--- src/rtl/uart8n1_rx.sv ---
// uart8n1_rx: 8N1 UART receiver with a first-word-fall-through receive FIFO.
// Latency: rxempty falls 3 + (divp>>1) + 9*(divp+1) clks after the first posedge that sees rxd low.
// Backpressure: none on the line side; a good byte arriving while the FIFO is full (and not popped) is dropped with an overrun pulse.
//
// Ports:
//   clk, rst   system clock, synchronous active-high reset
//   rxd        asynchronous serial input, idle high
//   divp       bit period minus one, in clk cycles (>= 3)
//   rxen       pop request for the FIFO head (ignored while rxempty)
//   dat        FIFO head byte, valid while rxempty is low
//   rxfull     FIFO holds FIFO_DEPTH bytes
//   rxempty    FIFO holds no bytes
//   frame_err  one-clk pulse when the stop bit is sampled low
//   overrun    one-clk pulse when a good byte is dropped on a full FIFO

module uart8n1_rx #(
  parameter int FIFO_DEPTH = 16,
  parameter int AW         = 4
) (
  input  logic        clk,
  input  logic        rst,
  input  logic        rxd,
  input  logic [15:0] divp,
  input  logic        rxen,
  output logic [7:0]  dat,
  output logic        rxfull,
  output logic        rxempty,
  output logic        frame_err,
  output logic        overrun
);

  typedef enum logic [2:0] {
    ST_IDLE  = 3'd0,
    ST_START = 3'd1,
    ST_DATA  = 3'd2,
    ST_STOP  = 3'd3,
    ST_BREAK = 3'd4
  } state_t;

  // ---------------------------------------------------------------
  // Input synchronizer (reset to the idle line level)
  // ---------------------------------------------------------------
  logic sync1_q, sync2_q;
  logic rxs;

  always_ff @(posedge clk) begin
    if (rst) begin
      sync1_q <= 1'b1;
      sync2_q <= 1'b1;
    end else begin
      sync1_q <= rxd;
      sync2_q <= sync1_q;
    end
  end

  assign rxs = sync2_q;

  // ---------------------------------------------------------------
  // Receive FSM
  // ---------------------------------------------------------------
  state_t      state_q, state_d;
  logic [15:0] divcnt_q, divcnt_d;
  logic [2:0]  bitidx_q, bitidx_d;
  logic [7:0]  shreg_q, shreg_d;
  logic        frame_err_q, frame_err_d;
  logic        push;
  logic [15:0] half;

  assign half = {1'b0, divp[15:1]};

  // Sample points use >= rather than == so that a divp reduced mid-frame
  // below the current count still terminates the bit instead of waiting
  // for a 16-bit wrap.
  always_comb begin
    state_d     = state_q;
    divcnt_d    = divcnt_q;
    bitidx_d    = bitidx_q;
    shreg_d     = shreg_q;
    frame_err_d = 1'b0;
    push        = 1'b0;

    case (state_q)
      ST_IDLE: begin
        if (!rxs) begin
          state_d  = ST_START;
          divcnt_d = 16'd0;
        end
      end

      ST_START: begin
        if (divcnt_q >= half) begin
          divcnt_d = 16'd0;
          bitidx_d = 3'd0;
          // A start bit that is high again at mid-bit was a glitch.
          state_d  = rxs ? ST_IDLE : ST_DATA;
        end else begin
          divcnt_d = divcnt_q + 16'd1;
        end
      end

      ST_DATA: begin
        if (divcnt_q >= divp) begin
          divcnt_d          = 16'd0;
          shreg_d[bitidx_q] = rxs;
          if (bitidx_q == 3'd7) begin
            state_d = ST_STOP;
          end else begin
            bitidx_d = bitidx_q + 3'd1;
          end
        end else begin
          divcnt_d = divcnt_q + 16'd1;
        end
      end

      ST_STOP: begin
        if (divcnt_q >= divp) begin
          divcnt_d = 16'd0;
          if (rxs) begin
            // Return to IDLE at mid stop bit so the next start edge is
            // caught even with some baud mismatch.
            push    = 1'b1;
            state_d = ST_IDLE;
          end else begin
            frame_err_d = 1'b1;
            state_d     = ST_BREAK;
          end
        end else begin
          divcnt_d = divcnt_q + 16'd1;
        end
      end

      ST_BREAK: begin
        // A held-low line is not a new start bit; wait for idle first.
        if (rxs) begin
          state_d = ST_IDLE;
        end
      end

      default: begin
        state_d = ST_IDLE;
      end
    endcase
  end

  always_ff @(posedge clk) begin
    if (rst) begin
      state_q     <= ST_IDLE;
      divcnt_q    <= 16'd0;
      bitidx_q    <= 3'd0;
      shreg_q     <= 8'h00;
      frame_err_q <= 1'b0;
    end else begin
      state_q     <= state_d;
      divcnt_q    <= divcnt_d;
      bitidx_q    <= bitidx_d;
      shreg_q     <= shreg_d;
      frame_err_q <= frame_err_d;
    end
  end

  assign frame_err = frame_err_q;

  // ---------------------------------------------------------------
  // Receive FIFO, first-word-fall-through with a registered head
  // ---------------------------------------------------------------
  logic [7:0]    mem [FIFO_DEPTH];
  logic [AW-1:0] wr_ptr_q, wr_ptr_d;
  logic [AW-1:0] rd_ptr_q, rd_ptr_d;
  logic [AW-1:0] rd_nxt;
  logic [AW:0]   count_q, count_d;
  logic [7:0]    dat_q, dat_d;
  logic          overrun_q, overrun_d;
  logic          fifo_empty, fifo_full;
  logic          pop_ok, push_ok;

  assign fifo_empty = (count_q == '0);
  assign fifo_full  = (count_q == (AW+1)'(FIFO_DEPTH));
  assign pop_ok     = rxen & ~fifo_empty;
  // A pop in the same cycle frees the slot, so a full FIFO still accepts.
  assign push_ok    = push & (~fifo_full | pop_ok);
  assign rd_nxt     = rd_ptr_q + AW'(1);

  always_comb begin
    wr_ptr_d  = wr_ptr_q;
    rd_ptr_d  = rd_ptr_q;
    count_d   = count_q;
    dat_d     = dat_q;
    overrun_d = push & fifo_full & ~pop_ok;

    if (push_ok) begin
      wr_ptr_d = wr_ptr_q + AW'(1);
    end
    if (pop_ok) begin
      rd_ptr_d = rd_nxt;
    end

    case ({push_ok, pop_ok})
      2'b10:   count_d = count_q + (AW+1)'(1);
      2'b01:   count_d = count_q - (AW+1)'(1);
      default: count_d = count_q;
    endcase

    // The head register must track what the head will be after this edge:
    // the incoming byte when it becomes the only entry, otherwise the next
    // stored entry on a pop. On a full push+pop the write lands on the slot
    // being vacated, so mem[rd_nxt] is still the old second entry.
    if (push_ok && (fifo_empty || (pop_ok && count_q == (AW+1)'(1)))) begin
      dat_d = shreg_q;
    end else if (pop_ok && count_q > (AW+1)'(1)) begin
      dat_d = mem[rd_nxt];
    end
  end

  always_ff @(posedge clk) begin
    if (!rst && push_ok) begin
      mem[wr_ptr_q] <= shreg_q;
    end
  end

  always_ff @(posedge clk) begin
    if (rst) begin
      wr_ptr_q  <= '0;
      rd_ptr_q  <= '0;
      count_q   <= '0;
      dat_q     <= 8'h00;
      overrun_q <= 1'b0;
    end else begin
      wr_ptr_q  <= wr_ptr_d;
      rd_ptr_q  <= rd_ptr_d;
      count_q   <= count_d;
      dat_q     <= dat_d;
      overrun_q <= overrun_d;
    end
  end

  assign dat     = dat_q;
  assign rxfull  = fifo_full;
  assign rxempty = fifo_empty;
  assign overrun = overrun_q;

endmodule

--- config.mk ---
export PLATFORM = ihp-sg13g2
export DESIGN_NAME = uart8n1_rx
export DESIGN_NICKNAME = d
export VERILOG_FILES = /design/src/rtl/uart8n1_rx.sv
export SDC_FILE = /design/constraint.sdc
export NUM_CORES = 1
export LEC_CHECK = 0
export BUFFER_PORTS_ARGS = -buffer_cell sg13g2_buf_2
export CORE_MARGIN = 20
export CORE_UTILIZATION = 32
export DETAILED_ROUTE_END_ITERATION = 8
export PLACE_DENSITY = 0.48
export SETUP_SLACK_MARGIN = 0.02
export SLEW_MARGIN = 20
export SYNTH_ARGS = -nofsm -noshare
export SYNTH_HDL_FRONTEND = slang
export SYNTH_SLANG_ARGS = --single-unit
--- constraint.sdc ---
create_clock -name clk -period 2.7 [get_ports clk]
set_input_delay 0.54 -clock clk [delete_from_list [all_inputs] [get_ports clk]]
set_output_delay 0.54 -clock clk [all_outputs]
set_load 0.01 [all_outputs]
==> metrics.yaml, run 1 <==
layout:
  fin_cells: 1085
  multi_input_area_um2: 7460
  drive_gt1_share_pct: 9.86
  stdcell_area_um2: 20300
  final_util_pct: 37.8
  regArea_um2: 8960
  fillers: 3320
  nNetsFinal: 1098
  syn_to_final_growth_pct: 16.3
  mostFrequentLayoutCells: "dfrbpq_1 (183), tiehi (183), mux2_1 (141)"
  diodes: 0
min_path:
  whs_path_depth: 1
  hold_start: "sync1_q"
  hold_path.class: "reg2reg"
  min_to: "rxs"
routing:
  drc_errors: 0
  drt_first_iter_violations: 286
  routed_via_density: 5.77
  wl_per_cell_um: 28.4
  wirelength_um: 30800
  vias: 6258
  drtAntennaViolNets: 0
  dr.pass1.iters: 4
synth:
  post_synth.cell_area_avg_um2: 20.9
  synth_area_um2: 17400
  ys_types: 36
  ys_seq_area_share_pct: 51.5
  synth-seq-cells: 183
  yosys_warnings: 1
  netlist_instances: 832
flow_run:
  max_cap_viol_count: 0
cts:
  hold_buffers: 0
  worstSkewPairLatency_ns: 0.38
  postCtsSetupBuffers: 0
  cts.sinks: 183
  cts_buffer_depth: 3
  htree_num_levels: 5
  numCtsBuffers: 49
  cts_tree: "built"
  clkTransAtPathRegs_ns: 0.03
  cts_resized: 0
  cts-root-buf: "buf_8"
critical_path:
  arrival_ns: 2.42
  cp-start-kind: "flip-flop"
  reg2reg_to: "dat[3]"
  worstPathRequired_ns: 2.94
  reg2reg_slack_ns: 0.52
  cp-end-kind: "flip-flop"
  rr_worst_depth: 11
  rr_startpoint: "divcnt_q[8]"
  criticalPathCategory: "reg2reg"
  cp_max_fo: 8
place:
  dp_hpwl_um: 23000
  io_buffers: 31
  dp_cells: 1027
  gp_congestion: 0.471
  placed_area_um2: 18700
global_route:
  antenna_found_initial: 0
  grt-ovfl-total: 0
  grtUsageTotal_pct: 5.65
  grt_pass1_wl_um: 48300
  grt_pass1_vias: 6818
  grt_max_degree: 17
status:
  violations: "max-fanout violations"
  status: "finished, violations left"
sta:
  maxSlewViolCount: 0
  fin_tns_setup_ns: 0
  finalCritPeriodShare_pct: 80.6
  worstMarginPinSlew_ns: 0.418
  fin_hold_ws_ns: 0.286
  max-slew-margin-rel_pct: 83.3
  finalSetupViolCount: 0
  hold_viol: 0
  drv_fanout: 1
  rsz0062_at_grt: "no"
  finalCriticalPeriod_ns: 2.18
  timing.fmax_mhz: 460
  finClkSkew_ns: 0.0111
floorplan:
  die_w_um: 273
  rows: 61
  die_area_um2: 74700
  die_y_um: 273
  coreArea_um2: 53700
  num_io_pins: 32
  nWellTaps: 0
  start_util_pct: 32.5
power_and_ir_drop:
  power_density_nw_per_um2: 338
  leakage_uw: 2.19
  peakVddDrop_mv: 3.10
[flip-flops by register name, indices dropped and copies added, names as in the netlist]
signal	count
shreg_q	8
wr_ptr_q	4
bitidx_q	3
rxs	1
state_q	3
sync1_q	1
overrun	1
mem	128
rd_ptr_q	4
divcnt_q	16
frame_err	1
dat	8
count_q	5
[routing by layer]
metal | up-vias | routed length [um] | global-route usage (%)
Metal1 | 3410 | - | -
Metal2 | 2813 | 16600 | 13.7
Metal3 | 35 | 14100 | 9.36
Metal4 | 0 | 178 | 0
Metal5 | - | 0 | 0
[worst max-delay path: stages, from the launching register on]
cell and delay [ns]:
dfrbpq_1 0.25, nor2b_1 0.12, or4_1 0.21, or4_1 0.21
o21ai_1 0.21, a221oi_1 0.13, buf_2 0.16, buf_2 0.15
nor3_2 0.23, buf_1 0.20, a21oi_1 0.10, a21oi_1 0.08
[cell families after synthesis]
kind of cell	Yosys count	synth area share [%]
and+or+nand+nor	235	12.7
DFF	183	51.5
muxes	176	22.3
buffers and inverters	115	5.68
AOI/OAI and AO/OA	88	4.99
xor gates and xnor gates	34	2.83
other	1	0.0417
[final cells by class]
cell class,instances,share of cell area (%)
multi-input cells,533,36.8
repair buffers,99,3.96
clock inverters,9,0.242
flip-flops and latches,183,44.2
clock buffers,49,7.42
tie cells,183,6.55
inverters,29,0.779
[synthesized netlist by cell type, drive strengths merged]
| master | instances | area (um2) |
|---|---|---|
| dfrbpq | 183 | 8960 |
| mux2 | 141 | 2560 |
| buf | 86 | 831 |
| nor2 | 50 | 363 |
| a21oi | 44 | 399 |
| mux4 | 35 | 1330 |
| nor2b | 35 | 321 |
| nand2 | 34 | 276 |
| inv | 29 | 158 |
| xnor2 | 24 | 348 |
| o21ai | 23 | 209 |
| nand2b | 20 | 181 |
| and2 | 17 | 154 |
| nand4 | 13 | 142 |
| nor3 | 13 | 132 |
| nand3 | 12 | 109 |
| nor4 | 11 | 152 |
| a22oi | 10 | 108 |
| xor2 | 10 | 145 |
| nand3b | 9 | 114 |
| a221oi | 7 | 102 |
| or2 | 6 | 54.4 |
| and3 | 5 | 63.5 |
| and4 | 5 | 72.6 |
| a21o | 4 | 50.8 |
| or4 | 3 | 43.5 |
| or3 | 2 | 25.4 |
| tiehi | 1 | 7.26 |
[where the power goes]
part / internal, uW / switching, uW
Clock: 1770 / 897
Combinational: 261 / 200
Sequential: 3700 / 22.7
Total: 5730 / 1120
[how the worst max path moves through the flow]
| stage | from | end | slack [ns] |
|---|---|---|---|
| 5_1_grt | divcnt_q[8] | dat[0] | 0.38 |
| 4_1_cts | divcnt_q[8] | mem[14][5] | 0.55 |
| 3_3_place_gp | divp[7] | mem[1][6] | 0.26 |
| 2_1_floorplan | divp[7] | mem[1][0] | 0.72 |
| 3_5_place_dp | divp[7] | mem[1][5] | 0.23 |
| 6_report | divcnt_q[8] | dat[3] | 0.52 |
[per-stage QoR]
stage          worst slack, ns  power [uW]
2_1_floorplan            0.717        4130
3_3_place_gp             0.258        4220
3_5_place_dp             0.227        4220
4_1_cts                  0.549        6900
5_1_grt                  0.381        7060
6_report                 0.525        6850
No activity file was read; power rests on OpenSTA's default activity.
==> inputs of run 2 (changes only) <==
==> constraint.sdc (replaced) <==
create_clock -name clk -period 2.1 [get_ports clk]
set_input_delay 0.42 -clock clk [delete_from_list [all_inputs] [get_ports clk]]
set_output_delay 0.42 -clock clk [all_outputs]
set_load 0.01 [all_outputs]
==> run 2 against run 1 <==
The run still ends with max-fanout violations unresolved. Sequential cell count did not move. Die area did not move. Sequential share of layout area fell by 0.93 points. Critical path type unchanged. Critical path depth fell by 1. Total power rose by 29%. Largest power group unchanged.
==> metrics.yaml, run 2 (synthesis gave the netlist of run 1 again) <==
power_and_ir_drop:
  intPower_uw: 7370
  power_density_nw_per_um2: 426
  p_sw_share_pct: 16.5
  p_seq_share_pct: 54.2
  switchingPower_uw: 1450
  peakVddDrop_mv: 16.2
  leakage_uw: 2.17
  clock_power_share_pct: 38.9
  p_comb_share_pct: 7.0
global_route:
  grt_pass1_wl_um: 47500
  grt-ovfl-total: 0
  grtUsageTotal_pct: 5.58
  grt_pass1_vias: 6859
  antenna_found_initial: 0
  grt_max_degree: 17
sta:
  timing.fmax_mhz: 532
  drv_fanout: 1
  finalSetupViolCount: 0
  rsz0062_at_grt: "no"
  max-slew-margin-rel_pct: 82.5
  finalCriticalPeriod_ns: 1.88
  finalCritPeriodShare_pct: 89.5
  hold_viol: 0
  finClkSkew_ns: 0.00865
  worstMarginPinSlew_ns: 0.440
  maxSlewViolCount: 0
  fin_hold_ws_ns: 0.216
critical_path:
  worstPathRequired_ns: 2.35
  arrival_ns: 2.13
  critPathMostFrequentCell: "or4_1"
  criticalPathCategory: "reg2reg"
  slowest_delay_ns: 0.23
  slowest_stage: "dfrbpq_1"
  crit_chain: "nor2b_2, or4_1, or4_1, o21ai_1, a221oi_1, buf_8, nor3_2, nand3_1, buf_2, mux2_1"
  cp-end-kind: "flip-flop"
  cp_max_fo: 8
  cp-start-kind: "flip-flop"
cts:
  numCtsBuffers: 49
  cts_buffer_depth: 3
  cts_tree: "built"
  postCtsSetupBuffers: 0
  cts_resized: 0
  worstSkewPairLatency_ns: 0.37
  cts.sinks: 183
  cts-root-buf: "buf_8"
  clkTransAtPathRegs_ns: 0.03
  hold_buffers: 0
  htree_num_levels: 5
layout:
  mostFrequentLayoutCells: "dfrbpq_1 (183), tiehi (183), mux2_1 (141)"
  drive_gt1_share_pct: 11.6
  syn_to_final_growth_pct: 18.8
  nNetsFinal: 1119
  fillers: 3325
  reg_top3: "mem x128, divcnt_q x16"
  largest_reg_flops: 128
  diodes: 0
  regMostFlops: "mem"
  stdcell_area_um2: 20700
routing:
  drc_errors: 0
  drt_first_iter_violations: 195
  wirelength_um: 30700
  vias: 6277
  wl_per_cell_um: 27.7
  drtAntennaViolNets: 0
  dr.pass1.iters: 4
  routed_via_density: 5.68
floorplan:
  die_area_um2: 74700
  die_w_um: 273
  coreArea_um2: 53700
  nWellTaps: 0
  die_y_um: 273
  start_util_pct: 32.5
  rows: 61
  num_io_pins: 32
place:
  io_buffers: 31
  placed_area_um2: 19100
  dp_hpwl_um: 22900
  gp_congestion: 0.474
min_path:
  hold_path.class: "in2reg"
status:
  violations: "max-fanout violations"
  status: "finished, violations left"
flow_run:
  max_cap_viol_count: 0
-- run 2: cell count changes in the layout (fill, tap and decap cells not counted) --
cell   change
buf_2      -1
buf_4      +8
buf_8     +14
-- run 2: cell type report --
cell class                      instances  area (um2)  share of cell area, %
Clock buffer                           49        1500                   7.27
Clock inverter                          9        49.0                  0.237
Timing Repair Buffer                  120        1240                   5.99
Sequential cell                       183        8960                   43.3
Multi-Input combinational cell        533        7460                   36.0
Inverter                               29         158                  0.762
Tie cell                              183        1330                   6.42
-- run 2: metal layers --
metal	vias to the layer above	track usage (%)	wire, um	share of wire, %
Metal3	27	9.70	14500	47
Metal5	-	0	0	0
Metal2	2791	12.9	16100	53
Metal4	0	0	113	0.37
Metal1	3459	-	-	-
-- run 2: worst paths after layout --
kind                     from          to  slack, ns  cells after the start
setup reg to reg  divcnt_q[9]  mem[15][3]       0.22                     10
hold reg to reg       sync1_q         rxs       0.28                      1
hold / removal            rxd     sync1_q       0.22                      2
setup / recovery  divcnt_q[9]  mem[15][3]       0.22                     10
-- run 2: power groups by stage --
stage | registers, uW | clock network, uW | logic (uW)
finish | 4780 | 3430 | 616
CTS | 4780 | 3490 | 621
floorplan | 4800 | 0 | 511
detailed placement | 4820 | 0 | 622
global placement | 4830 | 0 | 623
global route | 4780 | 3640 | 667
-- run 2: worst max-delay path, delay by kind of cell, from the launching register on --
kind	cells	cell delay [ns]
AOI/OAI and AO/OA	2	0.25
buffers and inverters	2	0.27
muxes	1	0.14
and+or+nand+nor	5	0.86
DFF	1	0.23
-- run 2: through the flow --
| step | setup TNS [ns] | total power, uW | utilization (%) | std cells | setup slack [ns] |
|---|---|---|---|---|---|
| detailed placement | -0.00433 | 5450 | 35.7 | 1048 | -0.00433 |
| floorplan | 0 | 5320 | - | 1014 | 0.237 |
| CTS | 0 | 8890 | 38.6 | 1106 | 0.197 |
| global placement | -0.0110 | 5450 | 35.7 | 1048 | -0.00443 |
| global route | 0 | 9090 | 38.6 | 1106 | 0.0510 |
| finish | 0 | 8830 | 38.6 | 1106 | 0.220 |
